<file path="src/rtl/trace_capture_unit_pkg.sv">
// Shared types and constants for the trace capture unit: FSM states, trigger
// modes, instruction classes, opcodes and a saturating counter helper.
package trace_capture_unit_pkg;

  localparam int unsigned CLS_W = 3;
  localparam int unsigned CNT_W = 16;
  localparam int unsigned OPC_W = 7;

  typedef enum logic [1:0] {
    ST_IDLE = 2'd0,
    ST_PRE  = 2'd1,
    ST_POST = 2'd2,
    ST_READ = 2'd3
  } state_t;

  localparam logic [1:0] TRIG_PC     = 2'b00;
  localparam logic [1:0] TRIG_BRANCH = 2'b01;
  localparam logic [1:0] TRIG_EXT    = 2'b10;
  localparam logic [1:0] TRIG_NEVER  = 2'b11;

  localparam logic [CLS_W-1:0] CLS_OTHER  = 3'd0;
  localparam logic [CLS_W-1:0] CLS_BRANCH = 3'd1;
  localparam logic [CLS_W-1:0] CLS_LOAD   = 3'd2;
  localparam logic [CLS_W-1:0] CLS_STORE  = 3'd3;
  localparam logic [CLS_W-1:0] CLS_ALUI   = 3'd4;
  localparam logic [CLS_W-1:0] CLS_ALUR   = 3'd5;

  localparam logic [OPC_W-1:0] OPC_BRANCH = 7'b1100011;
  localparam logic [OPC_W-1:0] OPC_LOAD   = 7'b0000011;
  localparam logic [OPC_W-1:0] OPC_STORE  = 7'b0100011;
  localparam logic [OPC_W-1:0] OPC_ALUI   = 7'b0010011;
  localparam logic [OPC_W-1:0] OPC_ALUR   = 7'b0110011;

  // Increment that sticks at all-ones instead of wrapping.
  function automatic logic [CNT_W-1:0] sat_inc(input logic [CNT_W-1:0] v);
    return (v == {CNT_W{1'b1}}) ? v : v + CNT_W'(1);
  endfunction

endpackage

</file>
<file path="src/rtl/trace_capture_unit_op_class_decode.sv">
// Maps a RISC-V major opcode onto the trace unit's 3-bit instruction class.
module op_class_decode
  import trace_capture_unit_pkg::*;
(
  input  logic [OPC_W-1:0] opcode,
  output logic [CLS_W-1:0] op_class_c
);

  always_comb begin
    op_class_c = CLS_OTHER;
    unique case (opcode)
      OPC_BRANCH: op_class_c = CLS_BRANCH;
      OPC_LOAD:   op_class_c = CLS_LOAD;
      OPC_STORE:  op_class_c = CLS_STORE;
      OPC_ALUI:   op_class_c = CLS_ALUI;
      OPC_ALUR:   op_class_c = CLS_ALUR;
      default:    op_class_c = CLS_OTHER;
    endcase
  end

endmodule

</file>
<file path="src/rtl/trace_capture_unit.sv">
// Retired-instruction trace buffer: circular pre-trigger capture, fixed-length
// post-trigger capture, then oldest-first readout over a valid/ready port.
module trace_capture_unit
  import trace_capture_unit_pkg::*;
#(
  parameter int unsigned XLEN  = 32,
  parameter int unsigned DEPTH = 16,
  parameter int unsigned POST  = 8
) (
  input  logic             clk,
  input  logic             reset,
  input  logic             cap_valid,
  input  logic [XLEN-1:0]  cap_pc,
  input  logic [XLEN-1:0]  cap_result,
  input  logic [31:0]      cap_instr,
  input  logic             arm,
  input  logic [1:0]       trig_mode,
  input  logic [XLEN-1:0]  trig_pc,
  input  logic             trig_ext,
  output logic [1:0]       state,
  output logic             triggered,
  output logic             rd_valid,
  input  logic             rd_ready,
  output logic             rd_last,
  output logic [XLEN-1:0]  rd_pc,
  output logic [XLEN-1:0]  rd_result,
  output logic [31:0]      rd_instr,
  output logic [CLS_W-1:0] rd_class,
  output logic [CNT_W-1:0] cnt_branch,
  output logic [CNT_W-1:0] cnt_load,
  output logic [CNT_W-1:0] cnt_store,
  output logic [CNT_W-1:0] cnt_alu
);

  localparam int unsigned AW = $clog2(DEPTH);
  localparam int unsigned CW = AW + 1;

  state_t          st;
  logic [AW-1:0]   wr_ptr;
  logic [AW-1:0]   rd_ptr;
  logic [AW-1:0]   post_cnt;
  logic [CW-1:0]   count;
  logic [CW-1:0]   fetch_rem;

  logic [XLEN-1:0]  mem_pc     [DEPTH];
  logic [XLEN-1:0]  mem_result [DEPTH];
  logic [31:0]      mem_instr  [DEPTH];
  logic [CLS_W-1:0] mem_class  [DEPTH];

  logic [CLS_W-1:0] cls;
  logic             capturing;
  logic             hit;
  logic [AW-1:0]    wr_ptr_nx;
  logic [CW-1:0]    count_nx;

  op_class_decode u_decode (
    .opcode     (cap_instr[OPC_W-1:0]),
    .op_class_c (cls)
  );

  assign state     = st;
  assign capturing = cap_valid && ((st == ST_PRE) || (st == ST_POST));
  assign wr_ptr_nx = wr_ptr + AW'(1);
  assign count_nx  = (count == CW'(DEPTH)) ? count : count + CW'(1);

  // Trigger condition for the current sample; only consulted in PRE.
  always_comb begin
    hit = 1'b0;
    unique case (trig_mode)
      TRIG_PC:     hit = (cap_pc == trig_pc);
      TRIG_BRANCH: hit = (cls == CLS_BRANCH);
      TRIG_EXT:    hit = trig_ext;
      TRIG_NEVER:  hit = 1'b0;
      default:     hit = 1'b0;
    endcase
  end

  // Sample buffer: one write port (capture), one read port (readout).
  always_ff @(posedge clk) begin
    if (capturing) begin
      mem_pc[wr_ptr]     <= cap_pc;
      mem_result[wr_ptr] <= cap_result;
      mem_instr[wr_ptr]  <= cap_instr;
      mem_class[wr_ptr]  <= cls;
    end
  end

  // Capture/readout FSM with its pointers, counters and registered outputs.
  always_ff @(posedge clk) begin
    if (reset) begin
      st         <= ST_IDLE;
      wr_ptr     <= '0;
      rd_ptr     <= '0;
      post_cnt   <= '0;
      count      <= '0;
      fetch_rem  <= '0;
      triggered  <= 1'b0;
      rd_valid   <= 1'b0;
      rd_last    <= 1'b0;
      rd_pc      <= '0;
      rd_result  <= '0;
      rd_instr   <= '0;
      rd_class   <= '0;
      cnt_branch <= '0;
      cnt_load   <= '0;
      cnt_store  <= '0;
      cnt_alu    <= '0;
    end else begin
      unique case (st)
        ST_IDLE: begin
          if (arm) begin
            st         <= ST_PRE;
            wr_ptr     <= '0;
            count      <= '0;
            triggered  <= 1'b0;
            cnt_branch <= '0;
            cnt_load   <= '0;
            cnt_store  <= '0;
            cnt_alu    <= '0;
          end
        end
        ST_PRE, ST_POST: begin
          if (cap_valid) begin
            wr_ptr <= wr_ptr_nx;
            count  <= count_nx;
            unique case (cls)
              CLS_BRANCH:         cnt_branch <= sat_inc(cnt_branch);
              CLS_LOAD:           cnt_load   <= sat_inc(cnt_load);
              CLS_STORE:          cnt_store  <= sat_inc(cnt_store);
              CLS_ALUI, CLS_ALUR: cnt_alu    <= sat_inc(cnt_alu);
              default: ;
            endcase
            if (st == ST_PRE) begin
              if (hit) begin
                st        <= ST_POST;
                triggered <= 1'b1;
                post_cnt  <= AW'(POST);
              end
            end else begin
              post_cnt <= post_cnt - AW'(1);
              if (post_cnt == AW'(1)) begin
                // Oldest surviving entry sits count_nx slots behind the writer.
                st        <= ST_READ;
                rd_ptr    <= wr_ptr_nx - AW'(count_nx);
                fetch_rem <= count_nx;
              end
            end
          end
        end
        ST_READ: begin
          if (rd_valid && rd_ready && rd_last) begin
            st       <= ST_IDLE;
            rd_valid <= 1'b0;
            rd_last  <= 1'b0;
          end else if (!rd_valid || rd_ready) begin
            if (fetch_rem != '0) begin
              rd_pc     <= mem_pc[rd_ptr];
              rd_result <= mem_result[rd_ptr];
              rd_instr  <= mem_instr[rd_ptr];
              rd_class  <= mem_class[rd_ptr];
              rd_valid  <= 1'b1;
              rd_last   <= (fetch_rem == CW'(1));
              rd_ptr    <= rd_ptr + AW'(1);
              fetch_rem <= fetch_rem - CW'(1);
            end else begin
              rd_valid <= 1'b0;
            end
          end
        end
        default: st <= ST_IDLE;
      endcase
    end
  end

endmodule

</file>
<file path="config.mk">
export PLATFORM = ihp-sg13g2
export DESIGN_NAME = trace_capture_unit
export DESIGN_NICKNAME = d
export VERILOG_FILES = /design/src/rtl/trace_capture_unit_pkg.sv /design/src/rtl/trace_capture_unit_op_class_decode.sv /design/src/rtl/trace_capture_unit.sv
export SDC_FILE = /design/constraint.sdc
export NUM_CORES = 2
export LEC_CHECK = 0
export BUFFER_PORTS_ARGS = -buffer_cell sg13g2_buf_2
export CORE_UTILIZATION = 25
export CTS_CLUSTER_SIZE = 4
export DETAILED_ROUTE_END_ITERATION = 8
export GPL_TIMING_DRIVEN = 0
export PLACE_DENSITY = 0.48
export SLEW_MARGIN = 20
export SYNTH_ARGS = -nofsm -noshare
export SYNTH_HDL_FRONTEND = slang
export SYNTH_SLANG_ARGS = --single-unit
</file>
<file path="constraint.sdc">
create_clock -name clk -period 1.5 [get_ports clk]
set_input_delay 0.075 -clock clk [delete_from_list [all_inputs] [get_ports clk]]
set_output_delay 0.075 -clock clk [all_outputs]
set_load 0.03 [all_outputs]
</file>
[Yosys cells after proc, flatten, opt, wreduce, memory -nomap -nowiden]
Memories as Yosys holds them, arrays and structs flattened. A register that Yosys moved wholly into a read port is not among the register bits.
Index checks and enable logic that the tools add are counted.
Cells by class
  reduce and logical (&&, ||, !) cells: 27
  muxes and demuxes: 62
  equal/unequal tests: 45
  bitwise logic cells: 1
  $add $sub $neg: 10
Operators by type and width (count)
  $mux W16: 13
  $pmux W16 S2: 4
  $add A16 B1 Y16 const B: 4
  $eq A16 B16 Y1 const B: 4
  $mux W5: 9
  $mux W4: 10
  $ne A2 B2 Y1 const B: 19
  $eq A32 B32 Y1: 1
  $reduce_and A5 Y1: 6
  $pmux W5 S2: 2
  $pmux W4 S2: 2
  $pmux W3 S5: 1
  $eq A7 B6 Y1 const B: 2
  $mux W1: 12
  $mux W2: 6
  $reduce_and A3 Y1: 3
  $add A4 B1 Y4 const B: 2
  $eq A2 B2 Y1 const B: 4
  $reduce_bool A2 Y1: 4
  $eq A7 B2 Y1 const B: 1
  $eq A7 B5 Y1 const B: 1
  $eq A7 B7 Y1 const B: 1
  $reduce_and A7 Y1: 1
  $eq A3 B2 Y1 const B: 2
  23 further kinds: 31
Word-level totals
  word-level logic and storage cells: 162
  memories: 4
  output and inout port bits: 168
  memory bits (writable): 1584
  bits in registers: 91
Memories
  mem_instr: depth 16, width 32, rd ports 1, clocked after memory_dff 1, write ports 1, line trace_capture_unit.sv:47  | logic [31:0] mem_instr [DEPTH];
  mem_pc: depth 16, width 32, rd ports 1, clocked after memory_dff 1, write ports 1, line trace_capture_unit.sv:45  | logic [XLEN-1:0] mem_pc [DEPTH];
  mem_result: depth 16, width 32, rd ports 1, clocked after memory_dff 1, write ports 1, line trace_capture_unit.sv:46  | logic [XLEN-1:0] mem_result [DEPTH];
  mem_class: depth 16, width 3, rd ports 1, clocked after memory_dff 1, write ports 1, line trace_capture_unit.sv:48  | logic [CLS_W-1:0] mem_class [DEPTH];

[Depth between registers and ports, before layout]
  word-level depth: 8
  mapped depth: 12
  depth with buffers taken out: 6

[Cells and area by module]
A second synthesis with hierarchy kept.
Second synthesis, totals
  cells, all modules: 5428
  area, all modules: 150799.7 um^2
By module, submodules not included
  trace_capture_unit: times used 1, area each 150719.8 um^2, cells each 5420
  op_class_decode: times used 1, area each 79.8 um^2, cells each 8

[Least setup slack after synthesis]
No wires, ideal clock.
  path type: flip-flop to flip-flop
  start point: register st[1], in the netlist state[1]
  end point: memory mem_pc[2][10]
  library setup time: 122 ps
  data arrival time: 1438 ps
  path slack: -60 ps
  path buffers: 7
  cell stages (with the launch flop): 13
  path through: dfrbpq_1 buf_8 xor2_1 and2_1 buf_2 buf_8 nand3_1 buf_4 nor2b_1 buf_2 buf_8 buf_8 mux2_1
On the way
  longest elaborated chain between the ends: 5
  elaborated cells on any way between the ends: 6
Ends and longest elaborated chain
  start: declaration: line trace_capture_unit.sv:38  | state_t st;
  start signal: assignment: line trace_capture_unit.sv:91  | st <= ST_IDLE;
  start signal: assignment: line trace_capture_unit.sv:112  | st <= ST_PRE;
  start signal: assignment: line trace_capture_unit.sv:135  | st <= ST_POST;
  $eq A2 B1 Y1 / $eq A2 B2 Y1 (equally long branches): line trace_capture_unit.sv:62  | assign capturing = cap_valid && ((st == ST_PRE) || (st == ST_POST));
  $logic_or A1 B1 Y1 *: line trace_capture_unit.sv:62
  $logic_and A1 B1 Y1 *: line trace_capture_unit.sv:62
  $mux W1 *: line trace_capture_unit.sv:80  | if (capturing) begin
  $mux W1 (not written as such) *: line trace_capture_unit.sv:81  | mem_pc[wr_ptr] <= cap_pc;
  end: declaration: line trace_capture_unit.sv:45
Every way passes the cells marked *; elsewhere a longest branch is shown, timed or not.

[Worst setup path in the final report]
  start point: input port cap_pc[30]
  end point: register st[1], in the netlist state[1]
On the way
  longest elaborated chain between the ends: 4
Ends and longest elaborated chain
  start: declaration: line trace_capture_unit.sv:13  | input logic [XLEN-1:0] cap_pc,
  $eq A32 B32 Y1: line trace_capture_unit.sv:70  | TRIG_PC: hit = (cap_pc == trig_pc);
  $pmux W1 S4: line trace_capture_unit.sv:69  | unique case (trig_mode)
  $ne A3 B3 Y1 (no line)
  $reduce_and A5 Y1 (no line)
Every way passes these cells.
A chain may end at the register's enable or synchronous reset.

==> results.py <==
metrics = {
    "hold_path": {
        "hp-start": "cap_instr[5]",
        "whs_path_depth": 8,
        "min_path_type": "primary input to register",
        "whs_endpoint": "cnt_branch[12]$_SDFFE_PP0P_",
    },
    "detailed_routing": {
        "drc": 0,
        "dr.pass1.iters": 5,
        "detail_route.wl_per_cell_um": 49.1,
        "routed_via_density": 6.05,
        "ant_nets": 0,
        "wirelength_um": 434000,
        "drtIter0Drc": 2469,
        "vias": 53405,
    },
    "job": {
        "maxCapViolCount": 0,
    },
    "die": {
        "core_um2": 597000,
        "die_y_um": 809,
        "ios": 304,
        "die_area_um2": 655000,
        "nWellTaps": 0,
        "num_rows": 204,
        "initial_utilization": 0.251,
        "fp.dieW_um": 809,
    },
    "clock_network": {
        "cts.htree.levels": 6,
        "cts_tree": "built",
        "cts_buffer_depth": 4,
        "clock_sinks": 1774,
        "numCtsBuffers": 513,
        "clockRootBuffer": "buf_16",
        "clk_pin_slew_ns": 0.02,
        "worstSkewPairLatency_ns": 0.50,
    },
    "setup_path": {
        "cp_max_fo": 2,
        "r2r_end": "mem_pc[0][21]$_DFFE_PP_",
        "cp.arrival_ns": 2.15,
        "reg2reg_depth": 13,
        "worstSetupStartpointType": "primary input",
        "end_kind": "register",
        "timing.rr.start": "state[0]$_SDFFE_PP0P_",
        "r2r_slack_ns": -0.24,
        "worstPathRequired_ns": 1.86,
        "crit_type": "primary input to register",
    },
    "power": {
        "p_leak_nw": 26100,
        "irDropWorstVdd_uv": 14900,
        "power.density_nw_per_um2": 684,
        "report.power.total_mw": 144,
    },
    "synth": {
        "yosysUniqueCellTypes": 39,
        "yosysWarnings": 1,
        "avgSynthCellArea_um2": 27.3,
        "synth.top_cell.area_share": 0.580,
        "yosysTopAreaCell": "dfrbpq_1",
        "yosys-top-cells-count": "1774 x dfrbpq_1, 1515 x mux2_1, 495 x mux4_1, 366 x buf_1, 330 x nand2_1",
        "yosysSeqAreaShare": 0.580,
        "ys.flop_type": "dfrbpq_1",
        "synthesis.area_um2": 150000,
        "synthCells": 5494,
        "synth-seq-cells": 1774,
        "synthTopCellsByArea": "dfrbpq_1 58%, mux2_1 18%, mux4_1 13%, buf_1 1.8%, nand2_1 1.6%",
        "synth_most_common_cell": "dfrbpq_1",
    },
    "grt": {
        "grtUsageTotal": 0.0820,
        "grt_overflow": 0,
        "grt_max_degree": 17,
        "grt_pass1_wl_um": 576000,
        "grt_pass1_vias": 56233,
        "antenna_found_initial": 29,
    },
    "timing": {
        "finalHoldViolations": 0,
        "finClkSkew_ns": 0.0203,
        "slew_viol_final": 0,
        "rsz0062_at_grt": "true",
        "fin_hold_ws_ns": 0.184,
        "drv_fanout": 5,
        "max-slew-margin-rel": 0.682,
        "setup_violations": 1531,
        "tightest_slew_ns": 0.798,
        "fin_ws_ns": -0.287,
        "clock.fmax_mhz": 559,
        "finalCriticalPeriod_ns": 1.79,
        "period_share": 1.19,
    },
    "cells_and_area": {
        "fin_area_um2": 211000,
        "post-route-util": 0.353,
        "area_growth_pct": 40.6,
        "fin_nets": 8952,
        "drive_above_1_share": 0.198,
    },
    "placed_design": {
        "hpwl_um": 333000,
        "dp_slack_ns": -1.91,
        "io_buffer_count": 205,
        "place_area_um2": 168000,
        "place.gp.congestion": 0.453,
    },
    "run_status": {
        "status": "finished with violations",
        "violations": "fanout limit, setup timing",
    },
}
[power breakdown]
group | internal [mW] | total [mW] | switching [mW]
clock network | 49.8 | 69.5 | 19.7
registers | 67.5 | 68.3 | 0.839
logic | 3.49 | 6.26 | 2.77
[per-stage QoR]
stage	setup TNS (ns)	instances
6_report	-158.69	8832
5_1_grt	-316.91	8828
4_1_cts	-280.34	8585
3_5_place_dp	-1712.44	7903
3_3_place_gp	-590.81	7472
2_1_floorplan	0	7267
[critical path: stages]
cell and delay, ns:
buf_4 0.08, xnor2_1 0.44, nand4_1 0.71, nor4_2 0.27, buf_8 0.14, nand3_1 0.14
a21o_1 0.20, a21oi_2 0.07
[metal layers]
layer	global-route usage	wire (µm)	vias up
Metal5	0.000246	822	-
Metal4	0.00101	7660	55
Metal3	0.141	203000	874
Metal2	0.189	222000	25477
Metal1	-	-	26999
[layout by cell type, fill, tap and decap left out, drive strengths merged]
| cell | instances |
|---|---|
| and3 | 12 |
| nand3b | 9 |
| a221oi | 6 |
| dlygate4sd3 | 107 |
| tiehi | 1774 |
| nor3 | 22 |
| nand3 | 39 |
| nor2b | 20 |
| nand2b | 15 |
| and2 | 25 |
| dfrbpq | 1774 |
| xor2 | 18 |
| or2 | 4 |
| xnor2 | 45 |
| nor2 | 76 |
| a21o | 18 |
| o21ai | 142 |
| a21oi | 162 |
| and4 | 15 |
| nor4 | 12 |
| nand2 | 333 |
| mux4 | 495 |
| a22oi | 6 |
| mux2 | 1515 |
| antennanp | 7 |
| or4 | 3 |
| or3 | 5 |
| nand4 | 31 |
| inv | 28 |
| buf | 2114 |
[worst max path at each step]
stage	to	slack, ns	startpoint	cells after the start
finish	state[1]$_SDFFE_PP0P_	-0.29	cap_pc[30]	8
global route	state[1]$_SDFFE_PP0P_	-0.33	cap_pc[29]	7
CTS	post_cnt[1]$_SDFFE_PP0P_	-0.30	trig_pc[29]	7
detailed placement	post_cnt[1]$_SDFFE_PP0P_	-1.91	cap_pc[30]	8
global placement	post_cnt[1]$_SDFFE_PP0P_	-1.94	cap_pc[30]	8
floorplan	mem_pc[2][10]$_DFFE_PP_	0.005	state[1]$_SDFFE_PP0P_	12
[kinds of logic after synthesis]
group,share of synthesized area
muxes,0.309
DFF,0.580
buffers and inverters,0.0480
and+or+nand+nor,0.0351
AOI/OAI and AO/OA,0.0211
xor gates and xnor gates,0.00611
other,0.0000485
[final cells by class]
| cell class | instances | area, µm² |
|---|---|---|
| Tie cell | 1774 | 12900 |
| Timing Repair Buffer | 1056 | 19400 |
| Inverter | 27 | 151 |
| Antenna cell | 7 | 38.1 |
| Buffer | 642 | 11500 |
| Fill cell | 35747 | 386000 |
| Clock inverter | 1 | 7.26 |
| Clock buffer | 523 | 23500 |
| Multi-Input combinational cell | 3028 | 56200 |
| Sequential cell | 1774 | 86900 |
[flip-flops by register name, indices dropped and copies added, names as in the netlist]
name        flops
rd_pc          32
rd_last         1
rd_instr       32
rd_ptr          4
cnt_store      16
rd_class        3
mem_result    512
rd_result      32
mem_class      48
cnt_alu        16
wr_ptr          4
triggered       1
post_cnt        4
mem_instr     512
cnt_branch     16
state           2
mem_pc        512
fetch_rem       5
cnt_load       16
rd_valid        1
count           5
[what timing repair did]
item                       in CTS  in global routing
pin swaps                      27                103
resized for setup             988                814
setup endpoints to repair    1774               1731
hold buffers                  107                  2
setup buffers                  57                258
hold endpoints to repair      917                 32
No activity file was read; power rests on OpenSTA's default activity.
